**config.mk**
```make
export PLATFORM = ihp-sg13g2
export DESIGN_NAME = fft_r22sdf_ctrl
export DESIGN_NICKNAME = d
export VERILOG_FILES = /design/src/rtl/fft_r22sdf_ctrl.sv
export SDC_FILE = /design/constraint.sdc
export NUM_CORES = 1
export LEC_CHECK = 0
export ABC_AREA = 0
export CAP_MARGIN = 20
export CORE_ASPECT_RATIO = 1.75
export CORE_UTILIZATION = 59
export CTS_CLUSTER_SIZE = 5
export DETAILED_ROUTE_END_ITERATION = 8
export DONT_BUFFER_PORTS = 1
export PLACE_DENSITY = 0.82
export SLEW_MARGIN = 30
export SYNTH_ARGS = -nofsm -noshare
export SYNTH_HDL_FRONTEND = slang
export SYNTH_SLANG_ARGS = --single-unit
```
**constraint.sdc**
```tcl
create_clock -name clk_i -period 1.95 [get_ports clk_i]
set_clock_uncertainty 0.1 [all_clocks]
set_input_delay 0.39 -clock clk_i [delete_from_list [all_inputs] [get_ports clk_i]]
set_output_delay 0.39 -clock clk_i [all_outputs]
set_load 0.05 [all_outputs]
```
**src/rtl/fft_r22sdf_ctrl.sv**
```systemverilog
// Sequencing controller for a radix-2^2 SDF FFT pipeline.
// Counts accepted samples and decodes per-stage butterfly selects, the -j
// rotation enable, twiddle ROM addresses, and output framing signals.
// Every decoded output is a pure function of the cnt/fill registers plus en_i,
// so a gap (en_i low) freezes the whole pipeline view in place.
module fft_r22sdf_ctrl #(
    parameter int N_LOG2    = 10,
    parameter int STAGE_LAT = 2,
    parameter int BF_LAT    = 1
) (
    input  logic                                 clk_i,
    input  logic                                 rst_i,
    input  logic                                 en_i,
    input  logic                                 clear_i,
    output logic                                 ce_o,
    output logic [N_LOG2/2-1:0]                  bfi_sel_o,
    output logic [N_LOG2/2-1:0]                  bfii_sel_o,
    output logic [N_LOG2/2-1:0]                  bfii_negj_o,
    output logic [(N_LOG2/2-1)*N_LOG2-1:0]       tw_addr_o,
    output logic                                 valid_o,
    output logic                                 frame_start_o,
    output logic [N_LOG2-1:0]                    out_idx_o,
    output logic [N_LOG2-1:0]                    out_bin_o
);

    localparam int S    = N_LOG2 / 2;
    localparam int N    = 1 << N_LOG2;
    // Enabled cycles until the first sample of a frame reaches the last stage output.
    localparam int FILL = N - 1 + S * STAGE_LAT;
    localparam int FW   = $clog2(FILL + 1);

    localparam logic [FW-1:0]     FILL_CNT = FW'(FILL);
    localparam logic [N_LOG2-1:0] FILL_MOD = N_LOG2'(FILL % N);

    logic [N_LOG2-1:0] cnt;
    logic [FW-1:0]     fill;
    logic              valid;

    // Sample counter and saturating fill counter; clear beats a coincident en_i.
    always_ff @(posedge clk_i or posedge rst_i) begin
        if (rst_i) begin
            cnt  <= '0;
            fill <= '0;
        end else if (clear_i) begin
            cnt  <= '0;
            fill <= '0;
        end else if (en_i) begin
            cnt <= cnt + 1'b1;
            if (fill != FILL_CNT) begin
                fill <= fill + 1'b1;
            end
        end
    end

    assign ce_o          = en_i;
    assign valid         = (fill == FILL_CNT);
    assign valid_o       = valid;
    assign out_idx_o     = valid ? (cnt - FILL_MOD) : '0;
    assign frame_start_o = valid & en_i & (out_idx_o == '0);

    // Frequency bin is the bit-reversed output position.
    always_comb begin
        out_bin_o = '0;
        for (int i = 0; i < N_LOG2; i++) begin
            out_bin_o[i] = out_idx_o[N_LOG2-1-i];
        end
    end

    // Per-stage decode. Stage s only looks at the low HI+1 bits of its
    // delayed count, so the subtraction is done at that width (still mod N).
    for (genvar s = 0; s < S; s++) begin : g_stage
        localparam int HI    = N_LOG2 - 1 - 2 * s;
        localparam int LO    = N_LOG2 - 2 - 2 * s;
        localparam int OFF_I = (s * STAGE_LAT) % (1 << (HI + 1));
        localparam int BF_I  = BF_LAT % (1 << (HI + 1));

        logic [HI:0] c_s;

        assign c_s            = cnt[HI:0] - OFF_I[HI:0];
        assign bfi_sel_o[s]   = c_s[HI];
        assign bfii_sel_o[s]  = c_s[LO];
        assign bfii_negj_o[s] = c_s[HI] & c_s[LO];

        if (s < S - 1) begin : g_tw
            logic [HI:0]       t;
            logic [1:0]        q;
            logic [N_LOG2-1:0] qx;
            logic [N_LOG2-1:0] kx;

            // Twiddle index lags the butterfly by BF_LAT; q is the bit-reversed
            // butterfly pair {hi,lo}, k the position within the sub-block.
            assign t  = c_s - BF_I[HI:0];
            assign q  = {t[LO], t[HI]};
            assign qx = {{(N_LOG2-2){1'b0}}, q};
            assign kx = {{(N_LOG2-LO){1'b0}}, t[LO-1:0]};
            assign tw_addr_o[s*N_LOG2 +: N_LOG2] = (qx * kx) << (2 * s);
        end
    end

endmodule

```
**ihp-sg13g2_excerpts/config.mk**
```make
# Some lines of ihp-sg13g2/config.mk
# The design's config.mk overrides what is set with ?=.
export DONT_USE_CELLS += \
sg13g2_lgcp_1 \
sg13g2_sighold \
sg13g2_slgcp_1 \
sg13g2_dfrbp_2
export IO_PLACER_V ?= Metal2
export IO_PLACER_H ?= Metal3
export CORE_MARGIN ?= 17.5
export PLACE_DENSITY ?= 0.65
export MIN_ROUTING_LAYER    ?= Metal2
export MAX_ROUTING_LAYER    ?= Metal5
```
**ihp-sg13g2_excerpts/tech.lef**
```lef
# Some lines of ihp-sg13g2/lef/sg13g2_tech.lef
LAYER Metal2
  TYPE ROUTING ;
  DIRECTION VERTICAL ;
  PITCH 0.48 ;
  WIDTH 0.20 ;
END Metal2
LAYER Metal3
  TYPE ROUTING ;
  DIRECTION HORIZONTAL ;
  PITCH 0.42 ;
  WIDTH 0.20 ;
END Metal3
LAYER Metal4
  TYPE ROUTING ;
  DIRECTION VERTICAL ;
  PITCH 0.48 ;
  WIDTH 0.20 ;
END Metal4
LAYER Metal5
  TYPE ROUTING ;
  DIRECTION HORIZONTAL ;
  PITCH 0.42 ;
  WIDTH 0.20 ;
END Metal5
# Some lines of ihp-sg13g2/lef/sg13g2_stdcell.lef
SITE CoreSite
  CLASS CORE ;
  SIZE 0.48 BY 3.78 ;
END CoreSite
```
**ihp-sg13g2_excerpts/setRC.tcl**
```tcl
# Some lines of ihp-sg13g2/setRC.tcl
# kohm/um and pF/um, for estimates until the routed wires are extracted.
set_layer_rc -layer Metal2 -resistance 2.53519E-03 -capacitance 1.69121E-04
set_layer_rc -layer Metal3 -resistance 1.54329E-03 -capacitance 1.82832E-04
set_layer_rc -layer Metal4 -resistance 6.31424E-04 -capacitance 1.66454E-04
set_layer_rc -layer Metal5 -resistance 6.84051E-04 -capacitance 8.57431E-05
set_wire_rc -signal -resistance 2.07259E-03 -capacitance 1.73072E-04
set_wire_rc -clock -resistance 2.48603E-03 -capacitance 1.44812E-04
```
**ihp-sg13g2_excerpts/cells.lib**
```liberty
/* Excerpt of the cell library that the flow read, with its values unchanged. Cells: for some kinds
   of gate, the type with the most total area after synthesis (run 1). It also covers part of the
   worst setup path after synthesis (run 1). Delay tables are given for some arcs of that path. The
   other tables are samples, cut to their first index points. Everything else is left out. */
/* ihp-sg13g2/lib/sg13g2_stdcell_typ_1p20V_25C.lib */
library (sg13g2_stdcell_typ_1p20V_25C) {
  delay_model : table_lookup;
  capacitive_load_unit (1,pf);
  leakage_power_unit : "1pW";
  time_unit : "1ns";
  voltage_unit : "1V";
  input_threshold_pct_fall : 50;
  input_threshold_pct_rise : 50;
  nom_temperature : 25;
  nom_voltage : 1.2;
  output_threshold_pct_fall : 50;
  output_threshold_pct_rise : 50;
  slew_lower_threshold_pct_fall : 20;
  slew_lower_threshold_pct_rise : 20;
  slew_upper_threshold_pct_fall : 80;
  slew_upper_threshold_pct_rise : 80;
  operating_conditions (sg13g2_stdcell_typ_1p20V_25C) {
    process : 1;
    temperature : 25;
    voltage : 1.2;
  }
  power_lut_template (POWER_7x7ds1) {
    variable_1 : input_transition_time;
    variable_2 : total_output_net_capacitance;
  }
  lu_table_template (TIMING_DELAY_7x7ds1) {
    variable_1 : input_net_transition;
    variable_2 : total_output_net_capacitance;
  }
  power_lut_template (passive_POWER_7x1ds1) {
    variable_1 : input_transition_time;
  }
  cell (sg13g2_and4_1) {
    area : 14.5152;
    pin (X) {
      direction : "output";
      function : "(A*B*C*D)";
      timing () {
        related_pin : "B";
        timing_sense : positive_unate;
        timing_type : combinational;
        cell_fall (TIMING_DELAY_7x7ds1) {
          index_1 ("0.0186, 0.0966, 0.174, 0.3294, 0.6408, 1.263, 2.5074");
          index_2 ("0.001, 0.0234, 0.039, 0.0648, 0.108, 0.18, 0.3");
          values ( \
            "0.069027, 0.126704, 0.161655, 0.21889, 0.314599, 0.473541, 0.738497", \
            "0.106531, 0.165229, 0.200373, 0.257705, 0.353365, 0.512293, 0.777106", \
            "0.131452, 0.191854, 0.227064, 0.284519, 0.380124, 0.539298, 0.804158", \
            "0.167432, 0.231837, 0.267211, 0.324783, 0.420678, 0.579639, 0.844704", \
            "0.215501, 0.287487, 0.323903, 0.380821, 0.476645, 0.635543, 0.900492", \
            "0.274934, 0.359727, 0.397831, 0.455039, 0.551265, 0.709485, 0.974221", \
            "0.340357, 0.445713, 0.487522, 0.548319, 0.644209, 0.803527, 1.06868" \
          );
        }
      }
    }
    pin (A) {
      direction : "input";
      capacitance : 0.00236977;
    }
    pin (B) {
      direction : "input";
      capacitance : 0.00249579;
    }
    pin (C) {
      direction : "input";
      capacitance : 0.00249119;
    }
    pin (D) {
      direction : "input";
      capacitance : 0.00249915;
    }
  }
  cell (sg13g2_buf_1) {
    area : 7.2576;
    cell_leakage_power : 110.317;
    pin (X) {
      direction : "output";
      function : "A";
    }
    pin (A) {
      direction : "input";
      capacitance : 0.00226339;
    }
  }
  cell (sg13g2_dfrbpq_1) {
    area : 48.9888;
    cell_leakage_power : 510.516;
    pin (Q) {
      direction : "output";
      function : "IQ";
    }
    pin (CLK) {
      direction : "input";
      capacitance : 0.00276968;
      internal_power () {
        rise_power (passive_POWER_7x1ds1) {
          index_1 ("0.0186, 0.0966");
          values ( \
            "0.0110468, 0.0106605" \
          );
        }
      }
    }
    pin (D) {
      direction : "input";
      capacitance : 0.00141962;
    }
    pin (RESET_B) {
      direction : "input";
      capacitance : 0.00508666;
    }
    ff (IQ,IQN) {
      clear : "RESET_B'";
      clocked_on : "CLK";
      next_state : "D";
    }
  }
  cell (sg13g2_nor2_1) {
    area : 7.2576;
    cell_leakage_power : 82.9235;
    pin (Y) {
      direction : "output";
      function : "!(A+B)";
      timing () {
        related_pin : "B";
        timing_sense : negative_unate;
        timing_type : combinational;
        cell_rise (TIMING_DELAY_7x7ds1) {
          index_1 ("0.0186, 0.0966, 0.174, 0.3294, 0.6408, 1.263, 2.5074");
          index_2 ("0.001, 0.0234, 0.039, 0.0648, 0.108, 0.18, 0.3");
          values ( \
            "0.0354437, 0.167884, 0.257977, 0.406183, 0.654438, 1.06774, 1.75696", \
            "0.0583183, 0.203188, 0.293381, 0.442158, 0.690831, 1.10461, 1.79402", \
            "0.0706742, 0.236449, 0.327929, 0.476635, 0.725244, 1.14, 1.82824", \
            "0.0875366, 0.294866, 0.395804, 0.54924, 0.798443, 1.21217, 1.90141", \
            "0.110238, 0.382659, 0.507416, 0.682432, 0.944948, 1.36212, 2.05097", \
            "0.139966, 0.503209, 0.664244, 0.885028, 1.19355, 1.64636, 2.34522", \
            "0.178398, 0.659607, 0.878351, 1.16965, 1.5666, 2.11326, 2.89652" \
          );
        }
      }
    }
    pin (A) {
      direction : "input";
      capacitance : 0.00304068;
    }
    pin (B) {
      direction : "input";
      capacitance : 0.00291906;
    }
  }
  cell (sg13g2_o21ai_1) {
    area : 9.072;
    cell_leakage_power : 126.64;
    pin (Y) {
      direction : "output";
      function : "!((A1+A2)*B1)";
    }
    pin (A1) {
      direction : "input";
      capacitance : 0.00337155;
    }
    pin (A2) {
      direction : "input";
      capacitance : 0.0033406;
    }
    pin (B1) {
      direction : "input";
      capacitance : 0.00320963;
    }
  }
  cell (sg13g2_xnor2_1) {
    area : 14.5152;
    cell_leakage_power : 194.767;
    pin (Y) {
      direction : "output";
      function : "!(A^B)";
      internal_power () {
        related_pin : "B";
        rise_power (POWER_7x7ds1) {
          index_1 ("0.0186, 0.0966");
          index_2 ("0.001, 0.0234");
          values ( \
            "0.00795466, 0.0079216", \
            "0.00761747, 0.00777512" \
          );
        }
      }
    }
    pin (A) {
      direction : "input";
      capacitance : 0.00562179;
    }
    pin (B) {
      direction : "input";
      capacitance : 0.00508831;
    }
  }
}
```
The excerpt's cells in the synthesized netlist (run 1)

Instances and area:

| cell type                     | count | total area (um^2) |
|---|---|---|
| dfrbpq_1                      | 21    | 1028.8 |
| xnor2_1                       | 34    | 493.5 |
| nor2_1                        | 67    | 486.3 |
| buf_1                         | 64    | 464.5 |
| o21ai_1                       | 43    | 390.1 |
| and4_1                        | 4     | 58.1 |
| types not in the excerpt (29) | 247   | 2516.1 |
| total                         | 480   | 5437.3 |

Worst setup path after synthesis (run 1), arc by arc

Ideal clock, no wire load.

Path type: reg-to-output
Launch clock arrival: 0.0000 ns

Arc by arc:

| cell type | timing arc | transitions | slew at the input (ns) | output load (pF) | cell delay (ns) |
|---|---|---|---|---|---|
| dfrbpq_1  | CLK->Q     | rise->rise  | 0.0000                 | 0.0046           | 0.1578 |
| buf_1     | A->X       | rise->rise  | 0.0309                 | 0.0196           | 0.1094 |
| inv_1     | A->Y       | rise->fall  | 0.0885                 | 0.0366           | 0.1446 |
| nor2_1    | B->Y       | fall->rise  | 0.1231                 | 0.0646           | 0.4525 |
| a221oi_1  | A1->Y      | rise->fall  | 0.5383                 | 0.0049           | 0.2121 |
| and4_1    | B->X       | fall->fall  | 0.1674                 | 0.0088           | 0.1504 |
| nor3_2    | B->Y       | fall->rise  | 0.0430                 | 0.0089           | 0.1079 |
| or2_2     | A->X       | rise->rise  | 0.0998                 | 0.0079           | 0.1203 |
| xor2_1    | B->X       | rise->rise  | 0.0334                 | 0.0500           | 0.3619 |

Arrival time: 1.8169 ns
Required time: 1.4600 ns
Slack: -0.3569 ns

==> qor.csv, run 1 <==
metric,value,unit
Metal3 routed WL,6970,µm
starting density of the core,0.605,
Post-DP HPWL,12100,µm
Slew Limit Fails,0,
area of the core,8980,µm²
cell-internal power,1100,µW
critical path capture point type,primary output,
top_reg_cell synth,dfrbpq_1,
Seq pwr share,0.337,
Worst R2R Setup Slack,0.25,ns
Inserted Diodes,0,
minimum clock period,2.28,ns
final core utilization,0.864,
maxcap violations,0,
Num CTS Buffers,5,
worst-path maximum fanout,5,
CTS Hold Buffers Added,0,
WP buf/inv,5,
"Hold Vio Cnt, Final",0,
synth warn,1,
pin count of the biggest net entering global routing,22,
DRT antenna net count,0,
crit path from,cnt[4]$_DFFE_PP0P_,
Leak,0.164,µW
"Avg Cell Area, Syn",11.3,µm²
RR Startpoint,cnt[4]$_DFFE_PP0P_,
Buffers on Ports,0,
Setup TNS Final,-5.38,ns
Switch Pwr,688,µW
Worst Slack Setup Final,-0.333,ns
clock tree buffer depth,2,
max-fanout violation count,0,
die area,17400,µm²
crit path launch type,flip-flop,
row cnt,33,
status,"complete, but fails checks",
maximum vdd ir drop,3.64,mV
Layout Nets,635,
period utilization,1.17,
Tapcells,0,
via/cell ratio,7.50,
Worst setup endpoint,tw_addr_o[9],
GR Util All Layers,0.133,
Fmax,0.438,GHz
relative slew slack,0.866,
Mapped Area,5440,µm²
Hold WC Path Type,primary input to flip-flop,
Die Span X,108,µm
Area Growth Syn to Fin,42.7,%
initial antenna violation count,0,
Clock Sinks,21,
gpl congestion,0.574,
Die H,162,µm
Tot Pwr,1790,µW
Root Buffer Master,buf_4,
final non-filler cell total,632,
Synth cell types,35,
R2R cell count,9,
Slew @ Worst Pin,0.336,ns
FILL cells,293,
type of the worst setup path,flip-flop to primary output,
power density over the cells,230,nW/µm²
register area share after synthesis,0.189,
"commonest non-fill, non-tap cell in the layout",buf_1,
clock network power share,0.122,
critical path's largest stage delay,0.21,ns
share of layout cells above drive strength 1,0.271,
RSZ-0062 raised after global routing,yes,
Detailed Route Iter0 Violations,728,
worst-skew pair later-pin latency,0.20,ns
CTS tree,built,
reg-to-reg endpoint,cnt[9]$_DFFE_PP0P_,
Gate power share,0.541,
vias in the first global route,3855,
cell count along the critical path,12,
critical path cell sequence,"buf_8, or2_1, buf_1, nor3_1, a21oi_2, and4_1, nor3_2, buf_1, buf_2, nor2_2, nor2_2, buf_8",
Worst Path Arrival,1.79,ns
Pre-antenna DRT Iters,5,
Final setup violation count,31,
critical path's top delay family,simple AND/OR/NAND/NOR gates,
most frequent cells in the layout,"buf_1, buf_8, nand2_1, nor2_1, o21ai_1",
drt drc,0,
violated checks,setup timing,
Metal4 routed WL,5130,µm
io pins,82,
grt ovf,0,
Inst Count DP,561,
Syn Inst Count,480,
first-pass GRT wire length,25900,µm
via count,4740,
Net Sw Frac,0.384,
"slowest stage cell, crit path",dfrbpq_2,
total number of H-tree levels,2,
wire per inst,33.5,µm
CTS clock-pin slew for the worst setup and hold paths,0.05,ns
post-route Metal2 wirelength,8970,µm
DR top layer,Metal5,
register bit total from synthesis,21,
required time of the critical path,1.46,ns
Detailed Route WL,21200,µm
-- metrics by stage --
stage	hold WS [ns]	setup slack [ns]	cell area [µm²]
after floorplan	0.207	-0.167	5630
after global placement	0.222	0.0208	6650
after detailed placement	0.238	-0.0374	6650
after CTS	0.149	-0.166	7110
after global routing	0.140	-0.404	7760
final	0.139	-0.333	7760
-- timing repair --
item | 4_1_cts | 5_1_grt
endpoints found under the setup margin | 31 | 44
pin swaps | 25 | 40
setup buffers | 29 | 37
resized for setup | 34 | 84
-- area by class of cell --
class | count | area, µm² | area share
Sequential cell | 21 | 1050 | 0.135
Inverter | 17 | 103 | 0.0133
Timing Repair Buffer | 205 | 2530 | 0.327
Clock buffer | 5 | 72.6 | 0.00935
Multi-Input combinational cell | 369 | 3900 | 0.503
Clock inverter | 3 | 16.3 | 0.00210
Tie cell | 12 | 87.1 | 0.0112
-- flip-flops by register name, indices dropped and copies added (netlist names) --
name and count:
fill 11, cnt 10
-- synthesized netlist by cell type (3+ instances only) --
master,count,area share
nor3_2,3,0.0090
mux2_1,6,0.020
and2_1,8,0.013
a22oi_1,13,0.026
o21ai_1,43,0.072
buf_4,4,0.011
buf_1,64,0.085
xor2_1,12,0.032
nand4_1,8,0.016
a21oi_1,32,0.053
and3_1,4,0.0093
xnor2_1,34,0.091
nand2b_1,8,0.013
and4_1,4,0.011
or2_1,7,0.012
or4_1,4,0.011
nor2_1,67,0.089
a221oi_1,10,0.027
nand3_1,17,0.028
nor3_1,13,0.022
nor2b_1,5,0.0083
nand2_1,51,0.068
a21o_1,8,0.019
inv_1,17,0.017
nor4_1,3,0.0060
nor4_2,3,0.012
dfrbpq_1,21,0.19
-- power groups by stage --
stage	logic, µW	clock network (µW)	registers, µW
final	968	218	602
after global routing	1010	232	602
after CTS	836	203	599
after detailed placement	787	0	605
after global placement	769	0	605
after floorplan	487	0	602
-- routing by layer --
layer	GRT usage	up-vias
Metal1	-	1905
Metal2	0.363	2128
Metal3	0.159	689
Metal4	0.0308	18
Metal5	0	-
-- how the worst min path moves through the flow --
stage / from / to / slack [ns] / cells after the start
detailed placement: fill[9]$_DFFE_PP0P_ / fill[9]$_DFFE_PP0P_ / 0.24 / 2
floorplan: fill[10]$_DFFE_PP0P_ / fill[10]$_DFFE_PP0P_ / 0.21 / 2
finish: clear_i / cnt[0]$_DFFE_PP0P_ / 0.14 / 1
global route: clear_i / fill[4]$_DFFE_PP0P_ / 0.14 / 1
CTS: clear_i / fill[4]$_DFFE_PP0P_ / 0.15 / 1
global placement: fill[10]$_DFFE_PP0P_ / fill[10]$_DFFE_PP0P_ / 0.22 / 2
-- cell families (layout without fill, tap and decap cells) --
group / count (synthesis) / in the layout / synth area share
multiplexers: 6 / 6 / 0.0200
AND/OR/NAND/NOR: 211 / 211 / 0.341
other: 1 / 12 / 0.00133
AO/OA/AOI/OAI: 106 / 106 / 0.196
flip-flops: 21 / 21 / 0.189
XOR/XNOR: 46 / 46 / 0.123
buffers and inverters: 89 / 230 / 0.129
Note: power is estimated with default switching activity, not from simulation.
==> run 2, diff against run 1 <==
CAP_MARGIN = unset   (was 20)
PLACE_DENSITY = 0.79   (was 0.82)
clock period = 2.5 ns   (was 1.95 ns; I/O delays follow)
==> qor.csv, run 2 (synthesized netlist as in run 1, its figures left out) <==
metric,value,unit
Layout Nets,551,
"commonest non-fill, non-tap cell in the layout",buf_1,
io pins,82,
worst-path maximum fanout,8,
R2R cell count,8,
clock tree buffer depth,2,
most frequent cells in the layout,"buf_1, nor2_1, nand2_1, o21ai_1, xnor2_1",
die area,17400,µm²
Worst R2R Setup Slack,0.74,ns
initial antenna violation count,0,
via/cell ratio,6.75,
hold path startpoint,fill[10]$_DFFE_PP0P_,
share of layout cells above drive strength 1,0.115,
worst-skew pair later-pin latency,0.19,ns
Worst Path Arrival,1.84,ns
Metal3 routed WL,5080,µm
Multi-input gate area,3720,µm²
Pre-antenna DRT Iters,5,
Slew Limit Fails,0,
Net Sw Frac,0.364,
Switch Pwr,441,µW
register area,1030,µm²
reg-to-reg endpoint,cnt[8]$_DFFE_PP0P_,
Metal4 routed WL,1740,µm
relative slew slack,0.857,
WHS Path Cells,2,
Post-DP HPWL,11100,µm
crit path launch type,flip-flop,
"slowest stage cell, crit path",or4_1,
worst hold endpoint,fill[10]$_DFFE_PP0P_,
grt ovf,0,
pin count of the biggest net entering global routing,22,
critical path capture point type,primary output,
CTS clock-pin slew for the worst setup and hold paths,0.04,ns
Detailed Route Iter0 Violations,587,
Area Growth Syn to Fin,17.4,%
Setup TNS Final,0,ns
Gate power share,0.485,
critical path's largest stage delay,0.31,ns
gpl congestion,0.571,
Inserted Diodes,0,
vias in the first global route,3331,
minimum clock period,2.44,ns
clock network power share,0.128,
Detailed Route WL,13700,µm
period utilization,0.977,
final core utilization,0.711,
maxcap violations,0,
RR Startpoint,cnt[0]$_DFFE_PP0P_,
Buffers on Ports,0,
Slew @ Worst Pin,0.357,ns
GR Util All Layers,0.109,
critical path cell sequence,"buf_4, or4_1, and4_1, a221oi_1, and4_1, nor3_2, or2_2, xor2_1, buf_8",
Largest register FFs,11,
FILL cells,468,
Critical Path Most Common Cell,and4_1,
type of the worst setup path,flip-flop to primary output,
Fmax,0.409,GHz
first-pass GRT wire length,21600,µm
Tapcells,0,
drt drc,0,
starting density of the core,0.605,
cell-internal power,770,µW
via count,3699,
wire per inst,25.1,µm
DRT antenna net count,0,
Seq pwr share,0.387,
"Hold Vio Cnt, Final",0,
Hold WC Path Type,flip-flop to flip-flop,
row cnt,33,
status,"complete, no violations",
required time of the critical path,1.90,ns
area of the core,8980,µm²
Final setup violation count,0,
total number of H-tree levels,2,
Clock Sinks,21,
Leak,0.202,µW
CTS tree,built,
maximum vdd ir drop,5.52,mV
WP buf/inv,2,
critical path's top delay family,simple AND/OR/NAND/NOR gates,
Die H,162,µm
Top reg by flops,fill,
power density over the cells,190,nW/µm²
Die Span X,108,µm
max-fanout violation count,0,
Root Buffer Master,buf_4,
post-route Metal2 wirelength,6890,µm
Num CTS Buffers,5,
Top Registers,"fill x11, cnt x10",
==> run 2: power by group through the flow <==
stage	registers (µW)	clock network [µW]	logic, µW
2_1_floorplan	469	0	371
3_3_place_gp	474	0	558
3_5_place_dp	474	0	565
4_1_cts	468	156	566
5_1_grt	468	171	623
6_report	468	155	588
==> run 2: per-layer routing <==
layer | share of wire | up-vias | track usage
Metal3 | 0.37 | 281 | 0.136
Metal1 | - | 1738 | -
Metal4 | 0.13 | 4 | 0.0112
Metal5 | 0.0016 | - | 0
Metal2 | 0.50 | 1676 | 0.304
==> run 2: what timing repair did <==
| action | in CTS | in global routing |
|---|---|---|
| endpoints found under the setup margin | 0 | 15 |
| setup buffers | 0 | 12 |
| resized for setup | 0 | 11 |
| hold buffers | 0 | 0 |
==> run 2: how the worst max path moves through the flow <==
stage                     cells after the start               start       endpoint
after floorplan                               8  cnt[8]$_DFFE_PP0P_   tw_addr_o[7]
after global placement                       10  cnt[4]$_DFFE_PP0P_   tw_addr_o[7]
after detailed placement                      8  cnt[3]$_DFFE_PP0P_  tw_addr_o[15]
after CTS                                    10  cnt[4]$_DFFE_PP0P_   tw_addr_o[7]
after global routing                          9  cnt[3]$_DFFE_PP0P_   tw_addr_o[7]
final                                         9  cnt[3]$_DFFE_PP0P_   tw_addr_o[7]
==> run 2: worst reg2reg max path: stages, from the launching register on <==
cell and delay, ns:
dfrbpq_1 0.30, nand2_2 0.21, inv_1 0.08, buf_1 0.29, and4_1 0.26, and2_1 0.15, nand2_1 0.09, xnor2_1 0.11
nor2_1 0.06
==> run 2: metrics by stage <==
step	instance area, µm²	cells	total power, µW	hold WS, ns	setup slack, ns
after global routing	6380	548	1260	0.260	-0.0720
after CTS	6250	536	1190	0.247	0.0446
after floorplan	5520	491	841	0.207	0.0831
after global placement	6160	528	1030	0.226	0.311
after detailed placement	6160	528	1040	0.229	0.247
final	6380	548	1210	0.247	0.0571
==> run 2: final cells by class <==
type / instances / area share
inverters: 17 / 0.0148
multi-input cells: 369 / 0.582
clock inverters: 3 / 0.00256
flip-flops and latches: 21 / 0.161
repair buffers: 121 / 0.214
clock buffers: 5 / 0.0114
tie cells: 12 / 0.0136
==> run 3, diff against run 2 <==
CAP_MARGIN = 20   (was unset)
PLACE_DENSITY = 0.82   (was 0.79)
clock period = 2.15 ns   (was 2.5 ns; I/O delays follow)
==> qor.csv, run 3 (synthesized netlist as in run 1, its figures left out) <==
metric,value,unit
status,"complete, but fails checks",
violated checks,setup timing,
"slowest stage cell, crit path",or4_1,
max-fanout violation count,0,
Layout Nets,597,
Detailed Route Iter0 Violations,520,
grt ovf,0,
Inserted Diodes,0,
worst-path maximum fanout,6,
vias in the first global route,3601,
CTS Hold Buffers Added,0,
maximum vdd ir drop,8.81,mV
required time of the critical path,1.62,ns
total number of H-tree levels,2,
DRT antenna net count,0,
drt drc,0,
clock tree buffer depth,2,
"commonest non-fill, non-tap cell in the layout",buf_1,
Multi-input gate area,3810,µm²
WHS Path Cells,1,
die area,17400,µm²
power density over the cells,213,nW/µm²
worst-skew pair later-pin latency,0.19,ns
Worst Slack Setup Final,-0.148,ns
register area,1040,µm²
Detailed Route WL,16500,µm
type of the worst setup path,flip-flop to primary output,
final core utilization,0.788,
critical path capture point type,primary output,
Die Span X,108,µm
Hold WC Path Type,primary input to flip-flop,
Tot Pwr,1510,µW
R2R cell count,8,
first-pass GRT wire length,23700,µm
FILL cells,352,
via/cell ratio,7.02,
Post-DP HPWL,11800,µm
share of layout cells above drive strength 1,0.209,
Top Registers,"fill x11, cnt x10",
Num CTS Buffers,5,
Fmax,0.435,GHz
critical path's largest stage delay,0.29,ns
pin count of the biggest net entering global routing,22,
Area Growth Syn to Fin,30.2,%
Slew @ Worst Pin,0.327,ns
maxcap violations,0,
CTS tree,built,
Final setup violation count,10,
initial antenna violation count,0,
critical path cell sequence,"buf_1, or4_1, buf_2, nand2_1, and2_1, and4_1, nor3_2, or2_2, xor2_1, buf_8",
minimum clock period,2.30,ns
area of the core,8980,µm²
Clock Sinks,21,
Leak,0.186,µW
Top reg by flops,fill,
starting density of the core,0.605,
Largest register FFs,11,
wire per inst,27.7,µm
gpl congestion,0.588,
Tapcells,0,
io pins,82,
Root Buffer Master,buf_4,
Die H,162,µm
CTS clock-pin slew for the worst setup and hold paths,0.05,ns
RSZ-0062 raised after global routing,yes,
pre-CTS setup slack,0.0450,ns
Pre-antenna DRT Iters,5,
Worst Path Arrival,1.77,ns
Buffers on Ports,0,
crit path launch type,flip-flop,
WHS,0.195,ns
GR Util All Layers,0.120,
period utilization,1.07,
relative slew slack,0.869,
row cnt,33,
most frequent cells in the layout,"buf_1, nor2_1, nand2_1, o21ai_1, buf_8",
Slew Limit Fails,0,
"Hold Vio Cnt, Final",0,
via count,4170,
run 3: changes by cell type in the layout (fill, tap and decap cells not counted), moves of 8 or more:
cell    change
buf_1      +12
nor2_2      +8
buf_2      +19
buf_8      +12
nor2_1      -8
run 3: metrics by stage:
stage	std cells	TNS (ns)	cell area [µm²]
floorplan	491	-0.0519	5540
finish	594	-0.673	7080
global route	594	-2.02	7080
global placement	546	0	6450
detailed placement	546	0	6450
CTS	569	-0.126	6760
run 3: layer usage:
metal | track usage | wire (µm) | vias up | share of wire
Metal5 | 0 | 50 | - | 0.0030
Metal4 | 0.0177 | 2770 | 18 | 0.17
Metal3 | 0.148 | 5940 | 427 | 0.36
Metal2 | 0.336 | 7700 | 1888 | 0.47
Metal1 | - | - | 1837 | -
run 3: timing repair:
item	CTS	global route
setup endpoints to repair	19	36
pin swaps	21	30
resized for setup	22	42
endpoints found under the hold margin	0	0
setup buffers	16	25
run 3: critical path: cells and delay by family (launching register included):
family	cells	cell delay, ns
simple gates	6	0.86
buf+inv	3	0.37
flops	1	0.23
xor+xnor	1	0.12
run 3: worst paths after layout:
kind,start,to,slack (ns)
min reg2reg,fill[10]$_DFFE_PP0P_,fill[10]$_DFFE_PP0P_,0.26
max reg2reg,cnt[0]$_DFFE_PP0P_,cnt[9]$_DFFE_PP0P_,0.46
max in group asynchronous,rst_i,cnt[2]$_DFFE_PP0P_,1.21
min,clear_i,cnt[9]$_DFFE_PP0P_,0.19
min in group asynchronous,rst_i,cnt[9]$_DFFE_PP0P_,0.44
max,cnt[1]$_DFFE_PP0P_,tw_addr_o[7],-0.15
run 3: layout make-up:
cell class | instances | share of cell area
Clock buffer | 5 | 0.0103
Clock inverter | 3 | 0.00231
Inverter | 17 | 0.0138
Multi-Input combinational cell | 369 | 0.538
Sequential cell | 21 | 0.147
Tie cell | 12 | 0.0123
Timing Repair Buffer | 167 | 0.276
run 3: power by group:
group	internal [µW]	switching (µW)
combinational	326	451
clock	90.0	93.0
sequential	537	8.75
total	953	552
